<file path="src/rtl/bv8_sbox_back_column.sv">
// bv8_sbox_back_column
//   Output stage of the masked AES S-box. Each share of the incoming byte is
//   mapped from the tower-field basis back to the polynomial basis, share 0
//   picks up the affine constant 0x63, and four consecutive bytes are packed
//   into one 32-bit column per share.
//
// Ports
//   in_clock   : clock, rising edge
//   in_reset   : synchronous reset, active low
//   in_valid   : upstream byte valid
//   in_ready   : block can take a byte this cycle
//   in_x       : masked byte per share, share s at [8s+7:8s]
//   out_valid  : complete column held
//   out_ready  : downstream takes the column
//   out_col    : column per share, share s at [32s+31:32s], byte k at [8k+7:8k]
//
// state | meaning
// ------+-----------------------------------------------------------------
// FILL  | cnt 0..3: collecting bytes, out_valid = 0
// FULL  | cnt 4: column presented, holds until out_ready at an edge

// Back basis change (tower field -> polynomial basis). Purely linear, so it
// is applied to each share independently without touching the masking.
module bv8_back_basis_fwd (
    input  logic [7:0] x,
    output logic [7:0] y
);
    assign y[0] = x[1] ^ x[4] ^ x[6];
    assign y[1] = x[1] ^ x[4] ^ x[5];
    assign y[2] = x[0] ^ x[2] ^ x[3] ^ x[5] ^ x[6];
    assign y[3] = x[3] ^ x[4] ^ x[5] ^ x[6] ^ x[7];
    assign y[4] = x[3] ^ x[5] ^ x[7];
    assign y[5] = x[0] ^ x[6];
    assign y[6] = x[3] ^ x[7];
    assign y[7] = x[3] ^ x[5];
endmodule

module bv8_sbox_back_column #(
    parameter int NUM_SHARES = 2
) (
    input  logic                     in_clock,
    input  logic                     in_reset,
    input  logic                     in_valid,
    output logic                     in_ready,
    input  logic [NUM_SHARES*8-1:0]  in_x,
    output logic                     out_valid,
    input  logic                     out_ready,
    output logic [NUM_SHARES*32-1:0] out_col
);
    localparam logic [2:0] CNT_FULL = 3'd4;
    localparam logic [7:0] AFFINE_C = 8'h63;

    logic [2:0]                        cnt;
    logic [NUM_SHARES-1:0][31:0]       col;
    logic [NUM_SHARES-1:0][7:0]        y;
    logic                              full;
    logic                              accept;
    logic [1:0]                        slot;

    for (genvar s = 0; s < NUM_SHARES; s++) begin : g_share
        logic [7:0] b;
        bv8_back_basis_fwd u_basis (
            .x (in_x[8*s +: 8]),
            .y (b)
        );
        // Only share 0 carries the constant; the XOR of all shares then
        // gains exactly one 0x63.
        if (s == 0) begin : g_aff
            assign y[s] = b ^ AFFINE_C;
        end else begin : g_plain
            assign y[s] = b;
        end
    end

    assign full      = (cnt == CNT_FULL);
    assign in_ready  = !full || out_ready;
    assign accept    = in_valid && in_ready;
    // A byte arriving while the full column drains starts the next column.
    assign slot      = full ? 2'd0 : cnt[1:0];
    assign out_valid = full;
    assign out_col   = col;

    always_ff @(posedge in_clock) begin
        if (!in_reset) begin
            cnt <= 3'd0;
            col <= '0;
        end else begin
            if (accept) begin
                for (int i = 0; i < NUM_SHARES; i++) begin
                    col[i][{slot, 3'b000} +: 8] <= y[i];
                end
            end
            if (full && out_ready) begin
                cnt <= accept ? 3'd1 : 3'd0;
            end else if (accept) begin
                cnt <= cnt + 3'd1;
            end
        end
    end
endmodule

</file>
<file path="config.mk">
export PLATFORM = asap7
export DESIGN_NAME = bv8_sbox_back_column
export DESIGN_NICKNAME = d
export VERILOG_FILES = /design/src/rtl/bv8_sbox_back_column.sv
export SDC_FILE = /design/constraint.sdc
export NUM_CORES = 1
export LEC_CHECK = 0
export BUFFER_PORTS_ARGS = -buffer_cell BUFx2_ASAP7_75t_R
export CORE_MARGIN = 1.5
export CORE_UTILIZATION = 58
export CORNER = TC
export DETAILED_ROUTE_END_ITERATION = 12
export PLACE_DENSITY = 0.95
export SLEW_MARGIN = 25
export SYNTH_ARGS = -nofsm -noshare
export SYNTH_HDL_FRONTEND = slang
export SYNTH_HIERARCHICAL = 1
export SYNTH_MINIMUM_KEEP_SIZE = 0
export SYNTH_SLANG_ARGS = --single-unit
</file>
<file path="constraint.sdc">
# times in ps, capacitances in fF
create_clock -name in_clock -period 450 [get_ports in_clock]
set_input_delay 67.5 -clock in_clock [delete_from_list [all_inputs] [get_ports in_clock]]
set_output_delay 67.5 -clock in_clock [all_outputs]
set_load 1 [all_outputs]
</file>
# After elaboration in Yosys (flattened, before gate mapping)
# Index checks and enable logic that the tools add are counted.
[word_totals]
register_bits = 67
input_bits = 20
out_inout_bits = 66
word_cells = 51
[op_classes]
n_addsub = 2
n_eq_ne = 1
shifts = 3
mux = 6
bitwise = 31
n_reduce_logical = 5
[op_table]
columns = ["op", "n"]
rows = [
  ["32-bit bitwise mux", 2],
  ["8-bit by 7-bit variable part select with 32-bit output", 2],
  ["8-bit by 7-bit variable shift with 32-bit output, first input constant", 1],
  ["1-bit bitwise XOR", 30],
  ["5-bit negation with 7-bit output", 1],
  ["3-bit 2-to-1 mux", 2],
  ["4-bit NOT", 1],
  ["3-bit by 1-bit adder with 3-bit output, second input constant", 1],
  ["3-bit equality test, second input constant", 1],
  ["1-bit logical AND", 2],
  ["2-bit 2-to-1 mux", 1],
  ["2-bit nonzero test", 1],
  ["1-bit logical NOT", 1],
  ["1-bit logical OR", 1],
  ["1-bit 2-to-1 mux", 1],
]

# Logic depth before layout (Yosys ltp)
# Gate-level depths: netlist of run 1.
[depth]
ltp_word = 6
ltp_mapped = 6

# By module
# The synthesis of run 1 kept the hierarchy.
[modules_own_cells]
columns = ["mod", "n_inst", "cells_each", "area_per_inst_um2"]
rows = [
  ["bv8_sbox_back_column", 1, 327, 41.743],
  ["bv8_back_basis_fwd", 2, 12, 1.866],
]

# Worst setup path before layout of run 1
# OpenSTA, ideal clock, no wires.
[synth_path]
path_type = "input to register"
from = "in in_x[5]"
to = "reg col, in the netlist out_col[27]"
setup_ps = 6.8
t_arrival_ps = 237.8
t_required_ps = 443.2
path_slack_ps = 205.4
cell_stages = 5
cell_sequence = "XNOR2x1 XNOR2x2 XNOR2x1 OR4x1 OA211x2"
[synth_via]
elab_cells_between_ends = 11
cone_classes = "1 x shift; 1 x mux; 9 x bitwise"
[synth_rtl]
columns = ["item", "line_no", "source"]
rows = [
  ["start: declaration", "45", "input logic [NUM_SHARES*8-1:0] in_x,"],
  ["1-bit bitwise XOR (2 in series)", "32", "assign y[4] = x[3] ^ x[5] ^ x[7];"],
  ["via g_share[0].b[4]", "61", "logic [7:0] b;"],
  ["8-bit by 7-bit variable part select with 32-bit output", "90", "col[i][{slot, 3'b000} +: 8] <= y[i];"],
  ["32-bit bitwise mux", "90", ""],
  ["end signal: indexed assignment", "90", ""],
  ["end: declaration", "54", "logic [NUM_SHARES-1:0][31:0] col;"],
]
# The timed path passes the listed nets, and every way through them passes these cells.
# A chain may end at the register's enable or synchronous reset.

# Worst setup path in the final report of run 1
[layout_path]
from = "reg cnt[0]"
to = "out out_valid"
[layout_via]
elab_chain_cells = 1
[layout_lines]
columns = ["item", "line_no", "source"]
rows = [
  ["start: declaration", "53", "logic [2:0] cnt;"],
  ["start signal: assignment", "94", "cnt <= accept ? 3'd1 : 3'd0;"],
  ["start signal: assignment", "96", "cnt <= cnt + 3'd1;"],
  ["3-bit equality test", "75", "assign full = (cnt == CNT_FULL);"],
  ["end: declaration", "46", "output logic out_valid,"],
]
# Every way passes these cells.

==> summary.md, run 1 <==
| Metric | Value |
|---|---|
| Ys Warns | 34 |
| I/O pin count | 86 |
| Initial cell density of the core | 59.8% |
| Largest area contributor in the netlist | DFFHQNx1 |
| Final Power | approximately 0.37 mW |
| CTS max path bufs | 2 |
| Drt via density | approximately 7.0 |
| # hold bufs at CTS | 0 |
| Setup TNS | 0 ps |
| GRT Util Overall | just under 9% |
| Max Fclk | 2840 MHz |
| CTS Buf Count | 9 |
| Post-Syn Instances | 351 |
| Hold Path Class | in -> reg |
| Nets | 439 |
| Status | finished, final reports clean |
| Pwr Density | approximately 7100 nW/um2 |
| DRT Pass-1 Iters | 4 |
| Vias | 3412 |
| Mapped cell area | between 40 and 50 um2 |
| Worst-Margin Slew | 243 ps |
| Num rows | 32 |
| Area Overhead vs Synth | 15.2% |
| Sw Pwr | 0.106 mW |
| Sequential-to-total area share from yosys stat | a little over two fifths |
| Critical path required time | 383 ps |
| # fillers | 376 |
| Fraction of layout cells with a size suffix above 1 | 47.2% |
| RSZ-0062 raised after global routing | false |
| First-pass GRT wire length | 1540 um |
| Clock latency at the later pin of the worst-skew pair | ~62 ps |
| Most frequent cells in the layout | BUFx2, INVx1, DFFHQNx1 |
| Maxcap violations | 0 |
| WL/cell | 2.02 um |
| Clock sink count | 67 |
| Core area | 76.0 um2 |
| Root Buffer Master | BUFx2 |
| Flop pwr share | between 50% and 60% |
| Synth Net Count | roughly 370 |
| Die Wd | 11.9 um |
| GR Overflow Total | 0 |
| Pleak | 49.1 nW |
| CTS tree | built |
| Synth top area cells | DFFHQNx1, OA211x2, OR4x1 |
| CP Class | reg -> out |
| Port Buffers | 85 |
| Die H | 11.9 um |
| Tmin final | 352 ps |
| Crit end category | output pin |
| Switch share | about 28% |
| Largest net degree at the start of global routing | 81 |
| Final setup fails | 0 |
| GPL Wtd Cong | between 0.5 and 0.6 |
| Int Pwr | 0.265 mW |
| Slew HR | 24.0% |
| Syn_area_per_cell | 0.130 um2 |
| Most used DFF post-synth | DFFHQNx1 |
| Fin crit share | 78.3% |
| Worst VDD drop | 0.00176 V |
| Most common cell after layout, fill and taps aside | BUFx2 |
| N_diodes | 0 |
| Crit-path max FO | 27 |
| Post-Route WL | 986 um |
| H-tree depth | 3 |
| Final Hold Viols | 0 |
| DRC | 0 |
| DIE AREA | 141 um2 |
| Comb pwr share | 21.4% |
| Detail Route Antenna Nets | 0 |
| DP HPWL | 720 um |
| Crit path launch type | flip-flop |
| Slew Limit Fails | 0 |
| Worst Skew | 5.59 ps |
| Share of the synthesized area in the top cell type | 43.0% |
| Number of post-CTS setup repair buffers | 0 |
| Asr flop ratio synth | 0% |
| Vias in the first global route | 3156 |
| Library cells used by synthesis | 23 |
| Critical Path AT | 285 ps |
| Clk pwr share | a little over a quarter |
| Register bit total from synthesis | 67 |
| Clock transition at path regs | between 30 and 40 ps |
| PostCTS Resize Cnt | 0 |
| Detailed Route Iter0 Violations | 122 |
[cell families (layout without fill, tap and decap cells)]
| group | count (synthesis) | after routing | synth area share [%] |
|---|---|---|---|
| DFF | 67 | 67 | 43.0 |
| AOI/OAI and AO/OA | 74 | 74 | 17.7 |
| buffers and inverters | 104 | 177 | 13.1 |
| xor gates and xnor gates | 22 | 22 | 8.02 |
| and+or+nand+nor | 84 | 84 | 18.2 |
[registers in the layout, indices dropped and copies added (netlist names)]
register	cells
cnt	3
out_col	64
[stage by stage]
step	cell area (um2)	instances	setup slack (ps)	hold slack [ps]	utilization (%)
after floorplan	45.5	351	205	77.6	-
after global placement	51.1	472	153	75.4	67.2
after detailed placement	51.1	472	143	75.2	67.2
after CTS	52.4	488	101	42.3	68.9
after global routing	52.4	488	85.5	38.2	68.9
final	52.4	488	97.8	42.8	68.9
[final timing paths]
check | cells past startpoint | slack, ps | endpoint | start
max | 3 | 98 | out_valid | cnt[0]
min | 4 | 43 | cnt[2] | out_ready
max reg2reg | 3 | 133 | out_col[18] | cnt[0]
min reg2reg | 2 | 75 | out_col[52] | out_col[52]
[final cells by class]
type,count,area [um2],share of cell area (%)
repair buffers,87,6.43,12.3
clock inverters,1,0.0729,0.139
well taps,64,1.87,3.56
inverters,74,3.27,6.24
clock buffers,15,1.22,2.34
multi-input cells,180,20.0,38.1
flip-flops and latches,67,19.6,37.3
[synth_stat cells, types with 5 or more instances]
master    instances
AND3x1            5
XNOR2x2          10
OR4x1            34
BUFx2            22
OA211x2          53
AND4x2           12
OR3x1            16
DFFHQNx1         67
AND2x2           12
AO21x1           19
INVx1            72
XNOR2x1           6
[power groups by stage]
stage / logic [mW] / registers (mW) / clock network [mW]
6_report: 0.0795 / 0.193 / 0.0980
2_1_floorplan: 0.0632 / 0.200 / 0
3_5_place_dp: 0.0792 / 0.201 / 0
4_1_cts: 0.0795 / 0.193 / 0.0984
3_3_place_gp: 0.0782 / 0.201 / 0
5_1_grt: 0.0833 / 0.194 / 0.105
[worst max-delay path, stage by stage (launching register included)]
cell	delay, ps
DFFHQNx1	99
BUFx3	59
AND3x1	37
BUFx2	21
[routing by layer]
metal  part of all wire [%]  up-vias  GRT usage [%]  routed length (um)
M1                        -     1318              -                   -
M2                       34     1761           18.8                 337
M3                       46      279           16.2                 453
M4                       16       54           4.95                 153
M5                      4.2        0           2.59                  41
M6                        0        0              0                   0
M7                        0        -              0                   0
Note: power is estimated with default switching activity, not from simulation.
==> run 2, diff against run 1 <==
--- a/config.mk
+++ b/config.mk
@@ -7,10 +7,10 @@
 export LEC_CHECK = 0
 export BUFFER_PORTS_ARGS = -buffer_cell BUFx2_ASAP7_75t_R
 export CORE_MARGIN = 1.5
-export CORE_UTILIZATION = 58
+export CORE_UTILIZATION = 49
 export CORNER = TC
 export DETAILED_ROUTE_END_ITERATION = 12
-export PLACE_DENSITY = 0.95
+export PLACE_DENSITY = 0.89
 export SLEW_MARGIN = 25
 export SYNTH_ARGS = -nofsm -noshare
 export SYNTH_HDL_FRONTEND = slang
==> constraint.sdc (replaced) <==
# times in ps, capacitances in fF
create_clock -name in_clock -period 324 [get_ports in_clock]
set_input_delay 48.6 -clock in_clock [delete_from_list [all_inputs] [get_ports in_clock]]
set_output_delay 48.6 -clock in_clock [all_outputs]
set_load 1 [all_outputs]
==> summary.md, run 2 (synthesis gave the netlist of run 1 again) <==
| Metric | Value |
|---|---|
| Status | finished, final reports clean |
| Most common cell after layout, fill and taps aside | BUFx2 |
| Clk pwr share | 27.4% |
| Post-Route WL | about 1000 um |
| Tmin final | 311 ps |
| Hold Startpoint | out_ready |
| Int Pwr | 0.375 mW |
| Comb pwr share | 21.6% |
| Critical Path AT | approximately 260 ps |
| Num rows | 35 |
| Die Wd | 12.6 um |
| Largest net degree at the start of global routing | 55 |
| CTS max path bufs | 2 |
| Vias | 3480 |
| Critical path required time | about 280 ps |
| DRT Pass-1 Iters | 4 |
| PostCTS Resize Cnt | 0 |
| Max reg flops | 64 |
| Area Overhead vs Synth | 16.9% |
| Worst VDD drop | roughly 0.0028 V |
| Area of the multi-input gates | 20.0 um2 |
| I/O pin count | 86 |
| GR Overflow Total | 0 |
| Slew HR | 64.5% |
| GPL Wtd Cong | 0.552 |
| Core area | 90.8 um2 |
| DP HPWL | roughly 750 um |
| Detailed Route Iter0 Violations | approximately 180 |
| H-tree depth | 3 |
| Pwr Density | between 9000 and 10000 nW/um2 |
| # hold bufs at CTS | 0 |
| Worst-Margin Slew | 114 ps |
| N_diodes | 0 |
| DRC | 0 |
| R2R depth | 4 |
| Maxcap violations | 0 |
| Sw Pwr | 0.150 mW |
| CTS Buf Count | 9 |
| Final Power | about 0.52 mW |
| Hold path endpoint | cnt[2] |
| Drt via density | roughly 7.0 |
| Final Util | 58.5% |
| Clock latency at the later pin of the worst-skew pair | about 61 ps |
| Setup TNS | 0 ps |
| Hold Path Class | in -> reg |
| Crit-path max FO | 14 |
| Pleak | 50.0 nW |
| Switch share | 28.5% |
| Fraction of layout cells with a size suffix above 1 | 47.9% |
| # fillers | 475 |
| R2r setup slk | 58 ps |
| Crit end category | output pin |
| Worst r2r src | cnt[0] |
| Critical R2R Capture | out_col[8] |
| Final Hold Viols | 0 |
| GRT Util Overall | 7.64% |
| Place WS | 61.9 ps |
| Root Buffer Master | BUFx2 |
| WL/cell | 2.04 um |
| Vias in the first global route | between 3000 and 4000 |
| Final WS setup | about 13 ps |
| Nets | ~450 |
| Max Fclk | 3210 MHz |
| Flop pwr share | 51.0% |
| Critical Path Source | cnt[0] |
| First-pass GRT wire length | 1620 um |
| Most frequent cells in the layout | BUFx2, INVx1, DFFHQNx1 |
| Final setup fails | 0 |
| Number of post-CTS setup repair buffers | 0 |
| Initial cell density of the core | 50.1% |
| Hold Path Depth | 4 |
| Clock sink count | 67 |
| DIE AREA | 160 um2 |
| RSZ-0062 raised after global routing | false |
| Slew Limit Fails | 0 |
| Worst Skew | roughly 4.1 ps |
| Detail Route Antenna Nets | 0 |
| Die H | 12.6 um |
| CP Class | reg -> out |
| Register area | between 15 and 20 um2 |
| Clock transition at path regs | 31 ps |
| Fin crit share | 96.1% |
| CTS tree | built |
| Crit path launch type | flip-flop |
| Worst hold slack | 25.8 ps |
| Port Buffers | 85 |
-- run 2: worst max-delay path by stage --
stage / slack, ps / cells after the start / to
6_report: 13 / 4 / in_ready
5_1_grt: 2 / 4 / in_ready
4_1_cts: 14 / 4 / in_ready
3_5_place_dp: 62 / 4 / out_col[9]
3_3_place_gp: 65 / 6 / out_col[27]
2_1_floorplan: 98 / 5 / out_col[27]
-- run 2: per-stage QoR --
stage	cell area, um2	cells
3_3_place_gp	51.8	484
5_1_grt	53.2	500
3_5_place_dp	51.8	484
2_1_floorplan	45.5	351
6_report	53.2	500
4_1_cts	53.2	500
-- run 2: power by group through the flow --
| stage | sequential (mW) | clock (mW) | combinational (mW) |
|---|---|---|---|
| floorplan | 0.278 | 0 | 0.0877 |
| detailed placement | 0.279 | 0 | 0.113 |
| finish | 0.268 | 0.144 | 0.113 |
| CTS | 0.268 | 0.142 | 0.114 |
| global route | 0.268 | 0.150 | 0.119 |
| global placement | 0.279 | 0 | 0.112 |
-- run 2: final cells by class --
class                      instances  share of cell area [%]
sequential                        67                    36.8
tap                               70                    3.84
timing repair buffer              93                    13.2
clock inverter                     1                   0.137
inverter                          74                    6.14
multi-input combinational        180                    37.5
clock buffer                      15                    2.39
-- run 2: worst max-delay path, stage by stage (launching register included) --
cell and delay [ps]:
DFFHQNx1 71, BUFx3 39, INVx1 23, OR4x1 44, BUFx2 24
-- run 2: layer usage --
metal,part of all wire [%],track usage [%],up-vias,routed length (um)
M3,47,14.9,295,483
M2,36,17.0,1806,367
M6,0,0,0,0
M4,14,3.29,48,139
M7,0,0,-,0
M1,-,-,1331,-
M5,2.9,2.12,0,30
==> run 3, diff against run 2 <==
--- a/config.mk
+++ b/config.mk
@@ -9,8 +9,10 @@
 export CORE_MARGIN = 1.5
 export CORE_UTILIZATION = 49
 export CORNER = TC
+export CTS_CLUSTER_DIAMETER = 25
 export DETAILED_ROUTE_END_ITERATION = 12
 export PLACE_DENSITY = 0.89
+export RECOVER_POWER = 100
 export SLEW_MARGIN = 25
 export SYNTH_ARGS = -nofsm -noshare
 export SYNTH_HDL_FRONTEND = slang
==> summary.md, run 3 (synthesis gave the netlist of run 1 again) <==
| Metric | Value |
|---|---|
| Status | finished, final reports clean |
| Crit end category | output pin |
| Dpl cell area | 51.8 um2 |
| Crit-path max FO | 14 |
| Num rows | 35 |
| Post-Route WL | 1020 um |
| First-pass GRT wire length | 1620 um |
| Critical Path AT | 263 ps |
| Detail Route Antenna Nets | 0 |
| Clock sink count | 67 |
| Detailed Route Iter0 Violations | 140 |
| GR Overflow Total | 0 |
| Final Power | 0.525 mW |
| Final setup fails | 0 |
| Max Fclk | 3210 MHz |
| # fillers | 476 |
| Pwr Density | around 9900 nW/um2 |
| # hold bufs at CTS | 0 |
| Setup TNS | 0 ps |
| Drt via density | 6.89 |
| Maxcap violations | 0 |
| Fin crit share | 96.2% |
| Fin area | 53.1 um2 |
| Hold Path Class | in -> reg |
| Slew Limit Fails | 0 |
| Tmin final | 312 ps |
| DIE AREA | 160 um2 |
| RSZ-0062 raised after global routing | false |
| Initial cell density of the core | 50.1% |
| GRT Util Overall | 7.64% |
| Max reg flops | 64 |
| Final Util | 58.5% |
| Most frequent cells in the layout | BUFx2, INVx1, DFFHQNx1 |
| Place WS | 61.9 ps |
| CTS Buf Count | 9 |
| Critical path required time | 275 ps |
| Clock latency at the later pin of the worst-skew pair | about 61 ps |
| Final Hold Viols | 0 |
| Slew HR | 63.8% |
| PostCTS Resize Cnt | 0 |
| Die H | 12.6 um |
| H-tree depth | 3 |
| Pleak | ~50 nW |
| WL/cell | 2.04 um |
| I/O pin count | 86 |
| DRC | 0 |
| Worst-Margin Slew | 116 ps |
| CP Class | reg -> out |
| N_diodes | 0 |
| Worst VDD drop | between 0.002 and 0.003 V |
| DP HPWL | 750 um |
| Crit path launch type | flip-flop |
| Largest net degree at the start of global routing | 55 |
| Clock transition at path regs | 31 ps |
| Vias in the first global route | 3169 |
| Core area | 90.8 um2 |
| Fraction of layout cells with a size suffix above 1 | a little under half |
| CTS tree | built |
| Area Overhead vs Synth | 16.8% |
| Die Wd | 12.6 um |
| Most common cell after layout, fill and taps aside | BUFx2 |
| Root Buffer Master | BUFx2 |
| GPL Wtd Cong | 0.552 |
| Final WS setup | ~12 ps |
| Worst Skew | 4.08 ps |
| Port Buffers | 85 |
| Nets | 445 |
| Number of post-CTS setup repair buffers | 0 |
| R2r setup slk | roughly 53 ps |
| CTS max path bufs | 2 |
| DRT Pass-1 Iters | 4 |
| Vias | about 3400 |
-- run 3: cell type report --
class | instances | area, um2 | share of cell area (%)
clock buffers | 15 | 1.27 | 2.39
clock inverters | 1 | 0.0729 | 0.137
inverters | 74 | 3.27 | 6.15
multi-input cells | 180 | 19.9 | 37.5
flip-flops and latches | 67 | 19.6 | 36.8
well taps | 70 | 2.04 | 3.84
repair buffers | 93 | 7.01 | 13.2
-- run 3: stage by stage --
stage | instances | hold WS, ps
CTS | 500 | 25.4
global placement | 484 | 75.7
finish | 500 | 25.9
global route | 500 | 23.6
detailed placement | 484 | 75.6
floorplan | 351 | 69.0
-- run 3: routing by layer --
metal / track usage, % / wire length [um]
M7: 0 / 0
M6: 0 / 0
M5: 2.12 / 30
M4: 3.29 / 129
M3: 14.9 / 481
M2: 17.0 / 376
-- run 3: worst paths after layout --
| kind | startpoint | endpoint | cells past startpoint |
|---|---|---|---|
| worst max-delay path | cnt[0] | in_ready | 4 |
| worst min-delay path | out_ready | cnt[2] | 4 |
| worst max register to register | cnt[0] | out_col[0] | 3 |
| worst min register to register | out_col[14] | out_col[14] | 2 |
-- run 3: worst max-delay path: stages (launching register included) --
cell and delay [ps]:
DFFHQNx1 71, BUFx3 39, INVx1 23, OR4x1 44, BUFx2 24
-- run 3: power breakdown --
group	total (mW)	internal, mW	switching [mW]	leakage [nW]
logic	0.113	0.0519	0.0611	33.6
clock network	0.144	0.0593	0.0846	1.41
registers	0.268	0.263	0.00419	14.9
total	0.525	0.375	0.150	50.0
